[src/rtl/multicycle_control_fsm.sv]
// Multicycle RISC-V control sequencer.
// Steps lw, sw, R-type, I-type ALU and beq through fetch, decode, execute and
// writeback. It drives the ALU operation code, the ALU source selects and the
// datapath write enables.
//
// state | meaning
// ------+------------------------------------------------------------
// 0     | FETCH    : read the instruction, load IR, PC <= PC + 4
// 1     | DECODE   : ALUOut <= OldPC + imm (branch target), dispatch
// 2     | MEMADR   : ALU computes rs1 + imm for lw/sw
// 3     | MEMREAD  : read data memory at ALUOut
// 4     | MEMWB    : write loaded data to the register file
// 5     | MEMWRITE : write rs2 data to memory at ALUOut
// 6     | EXECR    : ALU computes rs1 op rs2
// 7     | EXECI    : ALU computes rs1 op imm
// 8     | ALUWB    : write ALUOut to the register file
// 9     | BEQ      : compare rs1 and rs2, PC <= ALUOut if they are equal
// 10-15 | unused   : return to FETCH with all enables low
module multicycle_control_fsm (
    input  logic       clk,
    input  logic       reset,
    input  logic [6:0] opcode,
    input  logic [2:0] funct3,
    input  logic       funct7b5,
    input  logic       zero,
    output logic       pc_write,
    output logic       ir_write,
    output logic       adr_src,
    output logic       mem_write,
    output logic       reg_write,
    output logic [1:0] result_src,
    output logic [1:0] alu_src_a,
    output logic [1:0] alu_src_b,
    output logic [3:0] ALU_control,
    output logic [3:0] state
);

    localparam logic [3:0] ALU_ADD = 4'b0010;
    localparam logic [3:0] ALU_SUB = 4'b0110;
    localparam logic [3:0] ALU_AND = 4'b0000;
    localparam logic [3:0] ALU_OR  = 4'b0001;
    localparam logic [3:0] ALU_SLT = 4'b0111;
    localparam logic [3:0] ALU_NOP = 4'b1111;

    localparam logic [6:0] OP_LOAD  = 7'b0000011;
    localparam logic [6:0] OP_STORE = 7'b0100011;
    localparam logic [6:0] OP_RTYPE = 7'b0110011;
    localparam logic [6:0] OP_ITYPE = 7'b0010011;
    localparam logic [6:0] OP_BEQ   = 7'b1100011;

    typedef enum logic [3:0] {
        S_FETCH    = 4'd0,
        S_DECODE   = 4'd1,
        S_MEMADR   = 4'd2,
        S_MEMREAD  = 4'd3,
        S_MEMWB    = 4'd4,
        S_MEMWRITE = 4'd5,
        S_EXECR    = 4'd6,
        S_EXECI    = 4'd7,
        S_ALUWB    = 4'd8,
        S_BEQ      = 4'd9
    } state_t;

    state_t state_q;
    state_t state_d;

    logic pc_write_d;
    logic ir_write_d;
    logic mem_write_d;
    logic reg_write_d;

    // funct3 to ALU code; sub_sel is funct7b5 for R-type and tied low for I-type
    function automatic logic [3:0] alu_decode(input logic [2:0] f3, input logic sub_sel);
        logic [3:0] code;
        case (f3)
            3'b000:  code = sub_sel ? ALU_SUB : ALU_ADD;
            3'b010:  code = ALU_SLT;
            3'b110:  code = ALU_OR;
            3'b111:  code = ALU_AND;
            default: code = ALU_NOP;
        endcase
        return code;
    endfunction

    // State register; reset lands in FETCH immediately
    always_ff @(posedge clk or posedge reset) begin
        if (reset) begin
            state_q <= S_FETCH;
        end else begin
            state_q <= state_d;
        end
    end

    // Next-state and Moore output decode
    always_comb begin
        state_d     = S_FETCH;
        pc_write_d  = 1'b0;
        ir_write_d  = 1'b0;
        mem_write_d = 1'b0;
        reg_write_d = 1'b0;
        adr_src     = 1'b0;
        result_src  = 2'b00;
        alu_src_a   = 2'b00;
        alu_src_b   = 2'b00;
        ALU_control = ALU_ADD;
        case (state_q)
            S_FETCH: begin
                ir_write_d = 1'b1;
                pc_write_d = 1'b1;
                alu_src_b  = 2'b10;
                result_src = 2'b10;
                state_d    = S_DECODE;
            end
            S_DECODE: begin
                alu_src_a = 2'b01;
                alu_src_b = 2'b01;
                case (opcode)
                    OP_LOAD, OP_STORE: state_d = S_MEMADR;
                    OP_RTYPE:          state_d = S_EXECR;
                    OP_ITYPE:          state_d = S_EXECI;
                    OP_BEQ:            state_d = S_BEQ;
                    default:           state_d = S_FETCH;
                endcase
            end
            S_MEMADR: begin
                alu_src_a = 2'b10;
                alu_src_b = 2'b01;
                state_d   = (opcode == OP_LOAD) ? S_MEMREAD : S_MEMWRITE;
            end
            S_MEMREAD: begin
                adr_src = 1'b1;
                state_d = S_MEMWB;
            end
            S_MEMWB: begin
                result_src  = 2'b01;
                reg_write_d = 1'b1;
                state_d     = S_FETCH;
            end
            S_MEMWRITE: begin
                adr_src     = 1'b1;
                mem_write_d = 1'b1;
                state_d     = S_FETCH;
            end
            S_EXECR: begin
                alu_src_a   = 2'b10;
                ALU_control = alu_decode(funct3, funct7b5);
                state_d     = S_ALUWB;
            end
            S_EXECI: begin
                alu_src_a   = 2'b10;
                alu_src_b   = 2'b01;
                ALU_control = alu_decode(funct3, 1'b0);
                state_d     = S_ALUWB;
            end
            S_ALUWB: begin
                reg_write_d = 1'b1;
                state_d     = S_FETCH;
            end
            S_BEQ: begin
                alu_src_a   = 2'b10;
                ALU_control = ALU_SUB;
                pc_write_d  = zero;
                state_d     = S_FETCH;
            end
            default: begin
                state_d = S_FETCH;
            end
        endcase
    end

    // Enables are held low for as long as reset is asserted
    always_comb begin
        pc_write  = pc_write_d & ~reset;
        ir_write  = ir_write_d & ~reset;
        mem_write = mem_write_d & ~reset;
        reg_write = reg_write_d & ~reset;
    end

    assign state = state_q;

endmodule

[config.mk]
export PLATFORM = asap7
export DESIGN_NAME = multicycle_control_fsm
export DESIGN_NICKNAME = d
export VERILOG_FILES = /design/src/rtl/multicycle_control_fsm.sv
export SDC_FILE = /design/constraint.sdc
export NUM_CORES = 1
export LEC_CHECK = 0
export ABC_AREA = 1
export ABC_CLOCK_PERIOD_IN_PS = 200
export BUFFER_PORTS_ARGS = -buffer_cell BUFx2_ASAP7_75t_R
export CORE_ASPECT_RATIO = 1.1
export CORE_UTILIZATION = 46
export CORNER = BC
export DETAILED_ROUTE_END_ITERATION = 7
export GPL_TIMING_DRIVEN = 0
export PLACE_DENSITY = 0.81
export SLEW_MARGIN = 20
export SYNTH_ARGS = -nofsm -noshare
export SYNTH_HDL_FRONTEND = slang
export SYNTH_SLANG_ARGS = --single-unit
[constraint.sdc]
# times in ps, capacitances in fF
create_clock -name clk -period 200 [get_ports clk]
set_input_delay 40 -clock clk [delete_from_list [all_inputs] [get_ports clk]]
set_output_delay 40 -clock clk [all_outputs]
set_load 3 [all_outputs]
Word-level counts from Yosys, hierarchy flattened
Cells that the tools add are included.

storage, ports and cells
  logic and storage cells = 46
  register bits = 4

operators by class
  multiplexer cells = 15
  reductions and logical operators = 8
  equal/unequal tests = 17
  bitwise logic cells = 5

operators with widths
  kind                  count
  $pmux W4 S4           3
  $pmux W4 S5           1
  $eq A4 B3 Y1 const B  4
  $eq A7 B6 Y1 const B  2
  $pmux W2 S2           3
  $pmux W4 S3           1
  $eq A4 B2 Y1 const B  2
  $eq A4 B4 Y1 const B  2
  $reduce_or A2 Y1      4
  $eq A7 B2 Y1 const B  1
  $eq A7 B5 Y1 const B  1
  $eq A7 B7 Y1 const B  1
  $eq A3 B3 Y1 const B  2
  $mux W3               2
  $and A1 B1 Y1         4
  $eq A4 B1 Y1 const B  1
  $logic_not A4 Y1      1
  $mux W1               4
  $reduce_or A4 Y1      1
  $eq A3 B2 Y1 const B  1
  $logic_not A3 Y1      1
  $reduce_or A3 Y1      1
  $pmux W1 S2           1
  $not A1 Y1            1

Logic depth before layout (Yosys ltp)
Gate-level depths: netlist of the first run.

  depth in word-level cells = 4
  depth in mapped cells = 7

Worst setup path before layout of the first run
Ideal clock, no wire load.

  path type = reg2out
  start point = register state_q[3] (netlist: state[3])
  end point = output port result_src[1]
  data required time = 160.0 ps
  arrival time = 139.6 ps
  path slack = 20.4 ps
  stages on the path, launching flop included = 6
  cells stage by stage = DFFASRHQNx1 > NAND2x2 > INVx2 > NAND2x2 > INVx1 > BUFx2

between the ends
  cells in the longest elaborated chain, start to end = 2

RTL lines
  what                                              RTL line  text
  start: declaration                                64        state_t state_q;
  start signal: assignment                          90        state_q <= state_d;
  $eq A4 B3 Y1 or $logic_not A4 Y1 (tied branches)  106       case (state_q)
  $pmux W2 S2 *                                     106
  end: declaration                                  31        output logic [1:0] result_src,

Mark *: on every way between the ends. The rest lies on a longest branch, timed or not.

Worst setup path after layout of the first run
  start point = register state_q[3] (netlist: state[3])
  end point = output port alu_src_b[0]

between the ends
  cells in the longest elaborated chain, start to end = 3

RTL lines
  what                                  RTL line  text
  $eq A4 B3 Y1 (tied with other cells)  106
  $reduce_or A3 Y1 (no line)            --
  $pmux W2 S2 *                         106
  end: declaration                      33        output logic [1:0] alu_src_b,

Marked as above.

==> results.json, run 1 <==
{
  "fp.dieW_um": 6.11,
  "min_path_type": "in2async",
  "grt_use_total": 0.0608,
  "grt_overflow_total": 0,
  "dieArea_um2": 39.9,
  "tritoncts": "built",
  "slew_violations": 0,
  "vias": 801,
  "row_count": 16,
  "dr.pass1.iters": 2,
  "drive_gt1_frac": 0.591,
  "initial_core_util": 0.489,
  "numCtsBuffers": 3,
  "cts_hold_buffers": 0,
  "worst_slack_ps": -3.54,
  "numClockSinks": 4,
  "r2r-start": "state[3]",
  "drtAntennaViolNets": 0,
  "htree_levels": 1,
  "async_flop_share": 1.00,
  "period_share": 1.02,
  "reg2reg_depth": 6,
  "crit_fanout": 4,
  "setup_tns_ps": -9.88,
  "synth.cell_area_um2": 8.56,
  "syn-instance-count": 77,
  "nets": 143,
  "coreArea_um2": 17.5,
  "violations": "negative setup slack",
  "post-place-ws_ps": 7.93,
  "power.density_nw_per_um2": 20200,
  "drt_iter0_drc": 1,
  "worst_pin_slew_ps": 41.6,
  "hold_viol": 0,
  "crit_type": "reg2out",
  "cap_violations": 0,
  "yosys_warnings": 1,
  "fin_skew_ps": 0.803,
  "die_y_um": 6.52,
  "via_per_inst": 5.04,
  "fin_crit_ps": 204,
  "antenna_cells": 0,
  "finalSetupViolations": 5,
  "syn_to_final_growth_pct": 60.7,
  "ys.flop_type": "DFFASRHQNx1",
  "ys_seq_area_frac": 0.177,
  "cp-start-kind": "flip-flop",
  "globalplace.congestion": 0.493,
  "place_hpwl_um": 159,
  "avgSynthCellArea_um2": 0.111,
  "fmax_mhz": 4910,
  "r2r_end": "state[0]",
  "yosysUniqueCellTypes": 24,
  "drc_errors": 0,
  "io_pins": 33,
  "grt_max_degree": 8,
  "ff2ff_setup_slack_ps": 50,
  "crit_arrival_ps": 164,
  "largest_register_ffs": 4,
  "rsz0062_at_grt": "yes",
  "power_leakage_nw": 9.22,
  "wl_per_cell_um": 1.26,
  "grt_pass1_vias": 798,
  "root_buffer": "BUFx2",
  "synth-seq-cells": 4,
  "path_clk_slew_ps": 7,
  "vdd_drop_max_uv": 5620,
  "grt_pass1_wl_um": 309,
  "io_buffers": 31,
  "crit_start": "state[3]",
  "end_kind": "output port",
  "fin_hold_ws_ps": 25.6,
  "cp.required_ps": 160,
  "cts_buffer_depth": 2,
  "insertion_delay_ps": 24,
  "drt_wl_total_um": 200,
  "max_slew_margin": 0.870,
  "run_status": "finished, violations left"
}
==> critical path, stage by stage (launching register included) <==
cell	delay, ps
DFFASRHQNx1	55
NAND2x2	20
BUFx3	18
NOR2x2	10
NOR2x1	11
OAI21x1	8
BUFx3	15
==> synthesized netlist by cell type (2+ instances only) <==
library cell | instances | area (µm²)
INVx2 | 4 | 0.233
NAND3x1 | 2 | 0.321
NOR2x2 | 3 | 0.437
AND3x1 | 2 | 0.175
AO21x1 | 2 | 0.175
OAI21x1 | 5 | 0.583
INVx1 | 12 | 0.525
AND2x2 | 4 | 0.350
OR4x1 | 2 | 0.204
DFFASRHQNx1 | 4 | 1.52
NOR3x1 | 4 | 0.642
BUFx2 | 2 | 0.146
AOI21x1 | 3 | 0.350
NAND2x1 | 8 | 0.700
NOR2x1 | 7 | 0.612
NAND2x2 | 5 | 0.729
==> power by group <==
part	leakage [nW]	switching [W]	internal, W
Sequential	0.415	0.00000237	0.0000273
Clock	0.130	0.0000107	0.0000197
Combinational	8.68	0.000122	0.0000961
==> layer usage <==
metal,up-vias,share of wire,global-route usage,routed length (µm)
M3,47,0.54,0.137,108
M1,330,-,-,-
M2,412,0.30,0.101,60
M5,0,0.045,0.0240,9
M4,12,0.11,0.0323,21
M6,0,0,0,0
M7,-,0,0,0
==> placed cells by master, fill, tap and decap left out, types with 2 or more instances in the layout <==
cell type / netlist / routed
AOI21x1: 3 / 3
BUFx2: 2 / 27
NOR3x1: 4 / 3
DFFASRHQNx1: 4 / 4
NAND2x1: 8 / 8
TIEHIx1: 1 / 4
NOR2x2: 3 / 3
NOR2x1: 7 / 7
NAND3x1: 2 / 2
AND3x1: 2 / 2
BUFx3: 0 / 19
OR4x1: 2 / 2
NAND2x2: 5 / 5
AO21x1: 2 / 2
BUFx6f: 1 / 5
AND2x2: 4 / 4
INVx2: 4 / 7
INVx1: 12 / 9
OAI21x1: 5 / 5
==> worst max-delay path by stage <==
stage | end | depth (start not counted)
after CTS | adr_src | 5
after global placement | alu_src_a[1] | 5
after global routing | alu_src_b[0] | 6
after floorplan | result_src[1] | 5
after detailed placement | alu_src_a[1] | 5
final | alu_src_b[0] | 6
==> logic make-up after synthesis <==
| group | synth area share |
|---|---|
| and+or+nand+nor | 0.487 |
| buffers and inverters | 0.158 |
| AOI/OAI and AO/OA | 0.172 |
| DFF | 0.177 |
| other | 0.00511 |
==> area by class of cell <==
class	count	area [µm²]
Buffer	4	0.437
Clock buffer	3	0.219
Fill cell	100	3.75
Inverter	18	0.991
Multi-Input combinational cell	50	5.77
Sequential cell	4	1.52
Tap cell	32	0.933
Tie cell	4	0.175
Timing Repair Buffer	44	3.70
==> repair_timing <==
action / CTS / global route
pin swaps: 5 / 5
setup endpoints to repair: 9 / 9
gates resized for setup: 11 / 5
setup buffers: 9 / 4
==> stage by stage <==
step | utilization | power, W | instance area (µm²) | instances
floorplan | - | 0.000167 | 8.69 | 80
global placement | 0.679 | 0.000211 | 11.9 | 143
detailed placement | 0.679 | 0.000213 | 11.9 | 143
CTS | 0.753 | 0.000260 | 13.2 | 155
global route | 0.786 | 0.000287 | 13.7 | 159
finish | 0.786 | 0.000278 | 13.7 | 159
(Power assumes the default switching activity.)
==> run 2: changes to the inputs <==
--- a/config.mk
+++ b/config.mk
@@ -14,6 +14,7 @@
 export DETAILED_ROUTE_END_ITERATION = 7
 export GPL_TIMING_DRIVEN = 0
 export PLACE_DENSITY = 0.81
+export SETUP_SLACK_MARGIN = 2.0
 export SLEW_MARGIN = 20
 export SYNTH_ARGS = -nofsm -noshare
 export SYNTH_HDL_FRONTEND = slang
==> results.json, run 2 (synthesized netlist as in run 1, its figures left out) <==
{
  "placed_cells": 143,
  "fin_crit_ps": 203,
  "path_clk_slew_ps": 7,
  "mostFrequentLayoutCell": "BUFx2",
  "grt_pass1_wl_um": 309,
  "io_buffers": 31,
  "post_dp_cell_area_um2": 11.9,
  "cp_common_cell": "BUFx3",
  "run_status": "finished, violations left",
  "htree_levels": 1,
  "worst-path-buf-inv": 2,
  "setup_tns_ps": -6.69,
  "crit_path_top_delay_cell": "DFFASRHQNx1",
  "power.density_nw_per_um2": 20600,
  "grt_max_degree": 8,
  "slew_violations": 0,
  "grt_overflow_total": 0,
  "top_layer_used": "M5",
  "via_per_inst": 4.87,
  "fin_skew_ps": 0.781,
  "die_y_um": 6.52,
  "crit_type": "reg2out",
  "row_count": 16,
  "drc_errors": 0,
  "io_pins": 33,
  "finalSetupViolations": 5,
  "dr.pass1.iters": 2,
  "initial_core_util": 0.489,
  "end_kind": "output port",
  "m2_length_um": 55,
  "crit_family": "flip-flops",
  "nets": 145,
  "power_leakage_nw": 9.74,
  "fillers": 106,
  "crit_arrival_ps": 163,
  "min_path_type": "in2async",
  "max_slew_margin": 0.870,
  "fin_util": 0.810,
  "worst_slack_ps": -3.25,
  "drive_gt1_frac": 0.612,
  "antenna_cells": 0,
  "cts_hold_buffers": 0,
  "insertion_delay_ps": 24,
  "drt_iter0_drc": 11,
  "tritoncts": "built",
  "wl_per_cell_um": 1.29,
  "worst_pin_slew_ps": 41.6,
  "largest_register_ffs": 4,
  "critPathMaxStageDelay_ps": 55,
  "grt_use_total": 0.0608,
  "root_buffer": "BUFx2",
  "cp-start-kind": "flip-flop",
  "fmax_mhz": 4920,
  "dieArea_um2": 39.9,
  "fin_area_um2": 14.2,
  "layout_common_cells": "BUFx2, BUFx3, INVx1",
  "cap_violations": 0,
  "drtAntennaViolNets": 0,
  "period_share": 1.02,
  "wl_m4_um": 22,
  "cp.required_ps": 160,
  "post-place-ws_ps": 7.93,
  "syn_to_final_growth_pct": 65.6,
  "dr_wl_m3_um": 120,
  "path_cells": "NAND2x2 -> BUFx3 -> NOR2x2 -> NOR2x1 -> OAI21x1 -> BUFx3",
  "cts_buffer_depth": 2,
  "hold_viol": 0,
  "numClockSinks": 4,
  "seqCellArea_um2": 1.52,
  "place_hpwl_um": 159,
  "violations": "negative setup slack",
  "grt_pass1_vias": 798,
  "numCtsBuffers": 3,
  "coreArea_um2": 17.5,
  "crit_fanout": 4,
  "globalplace.congestion": 0.493,
  "multi_input_area_um2": 5.95,
  "vias": 784,
  "fp.dieW_um": 6.11,
  "vdd_drop_max_uv": 4870,
  "instances_no_fill": 161,
  "drt_wl_total_um": 207,
  "rsz0062_at_grt": "yes"
}
## run 2: changes by cell type in the layout (fill, tap and decap cells not counted), sizes merged
cell and delta:
BUF +2
## run 2: worst paths after layout
path / start / end / slack (ps) / cells past startpoint
setup / recovery: state[3] / alu_src_b[0] / -3 / 6
hold / removal: reset / state[2] / 26 / 2
setup reg to reg: state[3] / state[0] / 50 / 6
hold reg to reg: state[0] / state[0] / 71 / 5
max in group asynchronous: reset / state[1] / 163 / 2
min in group clk: opcode[6] / state[1] / 29 / 2
## run 2: timing repair
action,4_1_cts,5_1_grt
gates resized for setup,12,9
gates cloned,0,0
pin swaps,6,5
endpoints found under the setup margin,10,9
setup buffers,9,6
## run 2: layout make-up
cell class              instances  share of cell area
flip-flops and latches          4               0.107
well taps                      32              0.0658
plain buffers                   4              0.0309
tie cells                       4              0.0123
multi-input cells              50               0.420
clock buffers                   3              0.0154
repair buffers                 46               0.279
inverters                      18              0.0700
## run 2: metal layers
metal | vias to the layer above | GRT usage
M5 | 0 | 0.0240
M2 | 391 | 0.101
M1 | 334 | -
M3 | 47 | 0.137
M6 | 0 | 0
M4 | 12 | 0.0323
M7 | - | 0
## run 2: report_power, final
part / total (W) / switching (W) / internal [W]
combinational: 0.000231 / 0.000125 / 0.000107
sequential: 0.0000296 / 0.00000238 / 0.0000273
clock: 0.0000304 / 0.0000107 / 0.0000197
total: 0.000291 / 0.000138 / 0.000154
## run 2: per-stage QoR
stage | total power [W] | hold WS, ps
finish | 0.000291 | 25.8
global route | 0.000301 | 26.0
floorplan | 0.000167 | 37.6
global placement | 0.000211 | 52.7
detailed placement | 0.000213 | 52.7
CTS | 0.000260 | 25.8
==> run 3: changes to the inputs <==
--- a/config.mk
+++ b/config.mk
@@ -9,11 +9,13 @@
 export ABC_CLOCK_PERIOD_IN_PS = 200
 export BUFFER_PORTS_ARGS = -buffer_cell BUFx2_ASAP7_75t_R
 export CORE_ASPECT_RATIO = 1.1
+export CORE_MARGIN = 1.2
 export CORE_UTILIZATION = 46
 export CORNER = BC
 export DETAILED_ROUTE_END_ITERATION = 7
+export GPL_ROUTABILITY_DRIVEN = 1
 export GPL_TIMING_DRIVEN = 0
-export PLACE_DENSITY = 0.81
+export PLACE_DENSITY = 0.79
 export SETUP_SLACK_MARGIN = 2.0
 export SLEW_MARGIN = 20
 export SYNTH_ARGS = -nofsm -noshare
==> results.json, run 3 (synthesized netlist as in run 1, its figures left out) <==
{
  "run_status": "finished, violations left",
  "violations": "negative setup slack",
  "hold_viol": 0,
  "drtAntennaViolNets": 0,
  "grt_max_degree": 8,
  "slew_violations": 0,
  "fmax_mhz": 4840,
  "row_count": 16,
  "period_share": 1.03,
  "ff2ff_setup_slack_ps": 46,
  "vdd_drop_max_uv": 5940,
  "mostFrequentLayoutCell": "BUFx2",
  "htree_levels": 1,
  "cap_violations": 0,
  "worst_slack_ps": -6.61,
  "max_slew_margin": 0.887,
  "via_per_inst": 4.99,
  "io_pins": 33,
  "critPathMaxStageDelay_ps": 50,
  "cp-start-kind": "flip-flop",
  "wl_m4_um": 19,
  "layout_common_cells": "BUFx2, BUFx3, INVx1",
  "crit_type": "reg2out",
  "min_path_type": "in2async",
  "crit_path_top_delay_cell": "DFFASRHQNx1",
  "grt_use_total": 0.0617,
  "drive_gt1_frac": 0.595,
  "cts_hold_buffers": 0,
  "power_leakage_nw": 9.42,
  "io_buffers": 31,
  "path_clk_slew_ps": 7,
  "tritoncts": "built",
  "dr.pass1.iters": 2,
  "drt_iter0_drc": 23,
  "coreArea_um2": 17.5,
  "reg2reg_depth": 7,
  "cts_buffer_depth": 2,
  "grt_overflow_total": 0,
  "numCtsBuffers": 3,
  "dieArea_um2": 45.1,
  "power.density_nw_per_um2": 19900,
  "r2r_end": "state[2]",
  "globalplace.congestion": 0.490,
  "crit_fanout": 3,
  "worst_pin_slew_ps": 36.2,
  "vias": 788,
  "rsz0062_at_grt": "yes",
  "setup_tns_ps": -37.6,
  "finalSetupViolations": 8,
  "wl_per_cell_um": 1.29,
  "fin_skew_ps": 1.13,
  "fp.dieW_um": 6.51,
  "numClockSinks": 4,
  "initial_core_util": 0.489,
  "m2_length_um": 68,
  "path_cells": "BUFx3 -> INVx3 -> NOR2x2 -> NAND2x2 -> AO21x2 -> OAI21x1 -> BUFx3",
  "end_kind": "output port",
  "syn_to_final_growth_pct": 61.8,
  "post-place-ws_ps": 5.85,
  "cp_common_cell": "BUFx3",
  "grt_pass1_wl_um": 352,
  "place_hpwl_um": 164,
  "fin_crit_ps": 207,
  "setup.worst_path.end": "ALU_control[0]",
  "die_y_um": 6.92,
  "drt_wl_total_um": 204,
  "antenna_cells": 0,
  "cp.required_ps": 160,
  "fin_hold_ws_ps": 23.8,
  "crit_arrival_ps": 167,
  "crit_start": "state[3]",
  "r2r-start": "state[2]",
  "dr_wl_m3_um": 100,
  "drc_errors": 0,
  "grt_pass1_vias": 857,
  "nets": 142,
  "root_buffer": "BUFx2",
  "insertion_delay_ps": 26,
  "largest_register_ffs": 4
}
[run 3: cell count changes in the layout (fill, tap and decap cells not counted)]
cell,previous run,this run
NAND2x2,6,5
NOR3x2,1,2
BUFx6f,6,4
INVx3,1,2
NOR2x2,4,3
BUFx2,26,24
NOR2x1,6,7
BUFx3,21,22
INVx2,7,6
NOR3x1,3,2
NAND2x1,7,8
[run 3: per-layer routing]
metal,vias up,share of wire,track usage
M1,327,-,-
M2,390,0.33,0.115
M3,54,0.49,0.128
M4,17,0.093,0.0170
M5,0,0.078,0.0401
M6,0,0,0
M7,-,0,0
[run 3: area by class of cell]
type                    count  area, µm²
inverters                  18       1.01
clock buffers               3      0.219
multi-input cells          50       5.96
well taps                  32      0.933
tie cells                   4      0.175
flip-flops and latches      4       1.52
repair buffers             43       3.59
plain buffers               4      0.452
fillers                    97       3.65
[run 3: timing repair]
| item | 4_1_cts | 5_1_grt |
|---|---|---|
| gates resized for setup | 15 | 7 |
| endpoints found under the hold margin | 0 | 0 |
| setup buffers | 10 | 2 |
| endpoints found under the setup margin | 10 | 13 |
| pin swaps | 4 | 3 |
[run 3: metrics by stage]
stage	cell area, µm²	util	power (W)	cells
after floorplan	8.69	-	0.000167	80
after global placement	11.9	0.679	0.000212	143
after detailed placement	11.9	0.679	0.000214	143
after CTS	13.5	0.771	0.000265	156
after global routing	13.9	0.792	0.000287	158
final	13.9	0.792	0.000276	158
[run 3: worst max-delay path, delay by kind of cell, from the launching register on]
family	cells	cell delay [ps]
AO/OA/AOI/OAI	2	32
flip-flops	1	50
AND/OR/NAND/NOR	2	16
buffers and inverters	3	41
[run 3: how the worst min path moves through the flow]
stage                     startpoint        to  slack (ps)  cells after the start
after CTS                      reset  state[3]          24                      2
after global routing           reset  state[3]          24                      2
after detailed placement       reset  state[1]          53                      2
after floorplan                reset  state[0]          38                      1
final                          reset  state[3]          24                      2
after global placement         reset  state[1]          53                      2
[run 3: power by group]
group	internal (W)	leakage [nW]	total, W	switching [W]
clock	0.0000197	0.130	0.0000320	0.0000122
combinational	0.0000909	8.87	0.000214	0.000123
sequential	0.0000272	0.415	0.0000302	0.00000298
